### src/rtl/vector_accumulator_unit.sv
// Per-chain element-wise vector accumulator with saturating unsigned adds.
// Chains whose accumulate-enable is clear pass vectors through with the same one-cycle latency.
module vector_accumulator_unit #(
    parameter int N = 8,
    parameter int DATA_WIDTH = 32,
    parameter int MAX_CHAINS = 4,
    parameter logic [7:0] PERSONAL_CONFIG_ID = 8'd0,
    parameter logic [MAX_CHAINS-1:0] INITIAL_FIRMWARE_ACC_EN = '0
) (
    input  logic                          clk,
    input  logic                          reset,
    input  logic                          tracing,
    input  logic                          valid_in,
    input  logic                          eof_in,
    input  logic [$clog2(MAX_CHAINS)-1:0] chainId_in,
    input  logic [7:0]                    configId,
    input  logic [7:0]                    configData,
    input  logic [N*DATA_WIDTH-1:0]       vector_in,
    output logic [N*DATA_WIDTH-1:0]       vector_out,
    output logic [$clog2(MAX_CHAINS)-1:0] chainId_out,
    output logic                          valid_out,
    output logic                          eof_out
);
    localparam int CW = $clog2(MAX_CHAINS);
    localparam int VW = N * DATA_WIDTH;

    function automatic logic [DATA_WIDTH-1:0] sat_add(input logic [DATA_WIDTH-1:0] a,
                                                      input logic [DATA_WIDTH-1:0] b);
        logic [DATA_WIDTH:0] full;
        full = {1'b0, a} + {1'b0, b};
        if (full[DATA_WIDTH]) begin
            sat_add = {DATA_WIDTH{1'b1}};
        end else begin
            sat_add = full[DATA_WIDTH-1:0];
        end
    endfunction

    logic [VW-1:0]         acc_r [MAX_CHAINS];
    logic [MAX_CHAINS-1:0] acc_en_r;
    logic [VW-1:0]         cur_acc_s;
    logic [VW-1:0]         sum_s;
    logic                  accept_s;
    logic                  cfg_hit_s;
    logic [CW-1:0]         cfg_chain_s;
    logic                  cfg_unused_s;

    assign accept_s     = valid_in & tracing;
    assign cfg_hit_s    = (configId == PERSONAL_CONFIG_ID);
    assign cfg_chain_s  = configData[CW-1:0];
    assign cfg_unused_s = ^configData[6:CW];
    assign cur_acc_s    = acc_r[chainId_in];

    // Saturating element-wise sum of the selected chain's accumulator and the incoming vector.
    always_comb begin
        sum_s = {VW{1'b0}};
        for (int k = 0; k < N; k++) begin
            sum_s[k*DATA_WIDTH +: DATA_WIDTH] = sat_add(cur_acc_s[k*DATA_WIDTH +: DATA_WIDTH],
                                                        vector_in[k*DATA_WIDTH +: DATA_WIDTH]);
        end
    end

    // Accumulator state, output register and configuration; a config write lands after the
    // input update so it wins on the targeted accumulator.
    always_ff @(posedge clk) begin
        if (reset) begin
            for (int i = 0; i < MAX_CHAINS; i++) begin
                acc_r[i] <= {VW{1'b0}};
            end
            acc_en_r    <= INITIAL_FIRMWARE_ACC_EN;
            vector_out  <= {VW{1'b0}};
            chainId_out <= {CW{1'b0}};
            valid_out   <= 1'b0;
            eof_out     <= 1'b0;
        end else begin
            valid_out <= 1'b0;
            eof_out   <= 1'b0;
            if (accept_s) begin
                if (acc_en_r[chainId_in]) begin
                    if (eof_in) begin
                        vector_out          <= sum_s;
                        chainId_out         <= chainId_in;
                        valid_out           <= 1'b1;
                        eof_out             <= 1'b1;
                        acc_r[chainId_in]   <= {VW{1'b0}};
                    end else begin
                        acc_r[chainId_in]   <= sum_s;
                    end
                end else begin
                    vector_out  <= vector_in;
                    chainId_out <= chainId_in;
                    valid_out   <= 1'b1;
                    eof_out     <= eof_in;
                end
            end
            if (cfg_hit_s) begin
                acc_en_r[cfg_chain_s] <= configData[7];
                acc_r[cfg_chain_s]    <= {VW{1'b0}};
            end
        end
    end
endmodule

### config.mk
export PLATFORM = ihp-sg13g2
export DESIGN_NAME = vector_accumulator_unit
export DESIGN_NICKNAME = d
export VERILOG_FILES = /design/src/rtl/vector_accumulator_unit.sv
export SDC_FILE = /design/constraint.sdc
export NUM_CORES = 2
export LEC_CHECK = 0
export ABC_AREA = 1
export BUFFER_PORTS_ARGS = -buffer_cell sg13g2_buf_4
export CORE_MARGIN = 20
export CORE_UTILIZATION = 40
export CTS_BUF_LIST = sg13g2_buf_16
export DETAILED_ROUTE_END_ITERATION = 8
export PLACE_DENSITY = 0.55
export SKIP_CTS_REPAIR_TIMING = 1
export SYNTH_ARGS = -nofsm -noshare
export SYNTH_HDL_FRONTEND = slang
export SYNTH_SLANG_ARGS = --single-unit
### constraint.sdc
create_clock -name clk -period 4.15 [get_ports clk]
set_clock_uncertainty 0.05 [all_clocks]
set_input_delay 1.0375 -clock clk [delete_from_list [all_inputs] [get_ports clk]]
set_output_delay 1.0375 -clock clk [all_outputs]
set_load 0.02 [all_outputs]
==> metrics.txt <==
Crit path required time about 4400 ps; Setup CP Type in -> reg; setup TNS -77.0 ps; max-fanout violation count 2; final worst slack -14.6 ps; Yosys reg bits 1288; status finished with violations; vias 79616; I/O pin count 539; slowest stage delay, CP 150 ps; Die H 666 um; DIE AREA ~0.44 mm^2; pwr dens 176 mW/mm^2; CP endpoint acc_r[0][131]; Core Area roughly 0.39 mm^2; routability cong. 0.518; DRC 0; Final Hold Vio Count 0; CTS tree built; site row count 164; DP HPWL around 310000 um; initial antenna violation count 1; RR Startpoint acc_r[1][1]; Slew Viols, Final 0; CTS Root Cell buf_16; Total Routed Length 380000 um; die width between 600 and 700 um; total track usage 10.7%; DR WL/cell 26.1 um; top achievable clock speed ~240 MHz; Setup-failing EPs final 13; Syn. warnings 1; commonest cells in the netlist nand2_1 (2172), a21oi_1 (2137), dfrbpq_1 (1288); cells on worst reg2reg path between 40 and 50; Synth cell types 37; Pleak 13400 nW; first-pass GRT wire length 572000 um; largest cells by area after synthesis dfrbpq_1 (40%), a21oi_1 (12%), nand2_1 (10%); Starting Density 40.4%; Yosys top cell area share a little over 40%; crit end category register; CP Data Arrival Time 4420 ps; nets@finish 14806; drt first pass iters 5; R2R setup slack 600 ps; syn avg cell area 14.5 um^2; CTS HTree Levels 5; Primary FF master, synth dfrbpq_1; Gate Count Post-Synth 10807; TAP cells 0; most used cell along the critical path nand2_2; area growth from synthesis to layout 21.1%; initial DRC count 3646; crit path from chainId_in[0]; via/cell ratio 5.48; CP Launch Type input port; leading area contributor after synthesis dfrbpq_1; Min Hold Slack 248 ps; Final Critical Period between 4000 and 5000 ps; layout filler cell count roughly 23000; max cap viols 0; Crit Reg-Reg Endpoint acc_r[2][13]; sequential share of the synthesized area 40.3%; Hold Path Class reg -> reg; largest net degree at the start of global routing 17; worst-case clock buffer depth 4; CTS Buf Count 210; RSZ-0062 raised after global routing true; Finished Layout Cells 14531; DP Cell Count 14231; post-route antenna net violation count 0; TritonCTS Sinks ~1300; period utilization 100%; later-pin clock latency in the skew report 460 ps; Slew @ Worst Pin 815 ps; CTS clk-pin slew, worst paths 20 ps; Worst slew margin 67.5%; mapped cell area 0.157 mm^2; cell with the most instances after synthesis nand2_1; layout cell share with drive strength beyond 1 between 10% and 20%; failing checks max-fanout violations, negative setup slack; grt ovf 0; peak supply drop 10.8 mV; slowest CP cell nand3_1; vias in the first global route 81102; crit-path max FO 8; Design Power 0.0333 W; # port buffers 533
[power by group]
part | switching, W | internal (W) | total [W]
clock | 0.00406 | 0.00740 | 0.0115
combinational | 0.00269 | 0.00178 | 0.00447
sequential | 0.000136 | 0.0172 | 0.0174
total | 0.00688 | 0.0264 | 0.0333
[metrics by stage]
stage	instance area [um^2]	worst slack (ps)	utilization (%)
final	190000	-14.6	48.9
after global routing	190000	-308	48.9
after CTS	188000	-336	48.5
after detailed placement	178000	-952	46.0
after global placement	178000	-733	46.0
after floorplan	169000	-146	-
[registers in the layout, summed over array words and instances (netlist names)]
register     count
eof_out          1
acc_en_r         4
vector_out     256
valid_out        1
chainId_out      2
acc_r         1024
[placed cells by master (no fill, tap or decap)]
cell / count
a21o_1: 4
a21oi_1: 1949
a21oi_2: 286
a221oi_1: 1
a22oi_1: 2
and2_1: 6
and3_1: 1
antennanp: 5
buf_1: 1853
buf_16: 245
buf_2: 320
buf_4: 650
buf_8: 209
dfrbpq_1: 1288
inv_1: 748
inv_16: 1
inv_2: 96
inv_4: 29
inv_8: 4
nand2_1: 2088
nand2_2: 711
nand2b_1: 195
nand2b_2: 25
nand3_1: 894
nand3b_1: 3
nand4_1: 1
nor2_1: 413
nor2_2: 55
nor2b_1: 99
nor2b_2: 7
nor3_1: 7
nor3_2: 1
nor4_1: 2
o21ai_1: 880
tiehi: 1288
xnor2_1: 68
xor2_1: 97
[routing by layer]
layer	vias to the layer above	routed length, um	track usage (%)
Metal5	-	252	0
Metal4	12	10200	0.104
Metal3	1439	175000	18.3
Metal2	35617	194000	25.0
Metal1	42548	-	-
[logic make-up (layout without fill, tap and decap cells)]
group                     after synthesis  in the layout  synth area share (%)
other                                   1           1293               0.00463
buffers and inverters                1723           4155                  15.8
AOI/OAI and AO/OA                    3122           3122                  18.4
and+or+nand+nor                      4508           4508                  24.0
xor gates and xnor gates              165            165                  1.53
DFF                                  1288           1288                  40.3
[area by class of cell]
type | count | area [um^2] | share of cell area [%]
Inverter | 878 | 5190 | 2.74
Multi-Input combinational cell | 7795 | 70200 | 37.0
Timing Repair Buffer | 3066 | 32300 | 17.0
Clock buffer | 211 | 9570 | 5.04
Tie cell | 1288 | 9350 | 4.93
Sequential cell | 1288 | 63100 | 33.3
Antenna cell | 5 | 27.2 | 0.0143
[how the worst min path moves through the flow]
stage | start | end | depth (start not counted)
after floorplan | acc_r[0][15] | acc_r[0][15] | 2
after global placement | acc_r[2][8] | acc_r[2][8] | 2
after global routing | acc_r[0][177] | acc_r[0][177] | 2
final | acc_r[0][180] | acc_r[0][180] | 2
after CTS | acc_r[0][180] | acc_r[0][180] | 2
after detailed placement | acc_r[0][180] | acc_r[0][180] | 2
[worst max-delay path: cells and delay by family]
kind | cells | cell delay (ps)
AND/OR/NAND/NOR | 33 | 2610
buffers and inverters | 7 | 510
AO/OA/AOI/OAI | 3 | 260
Power figures use the tool's default switching activity.
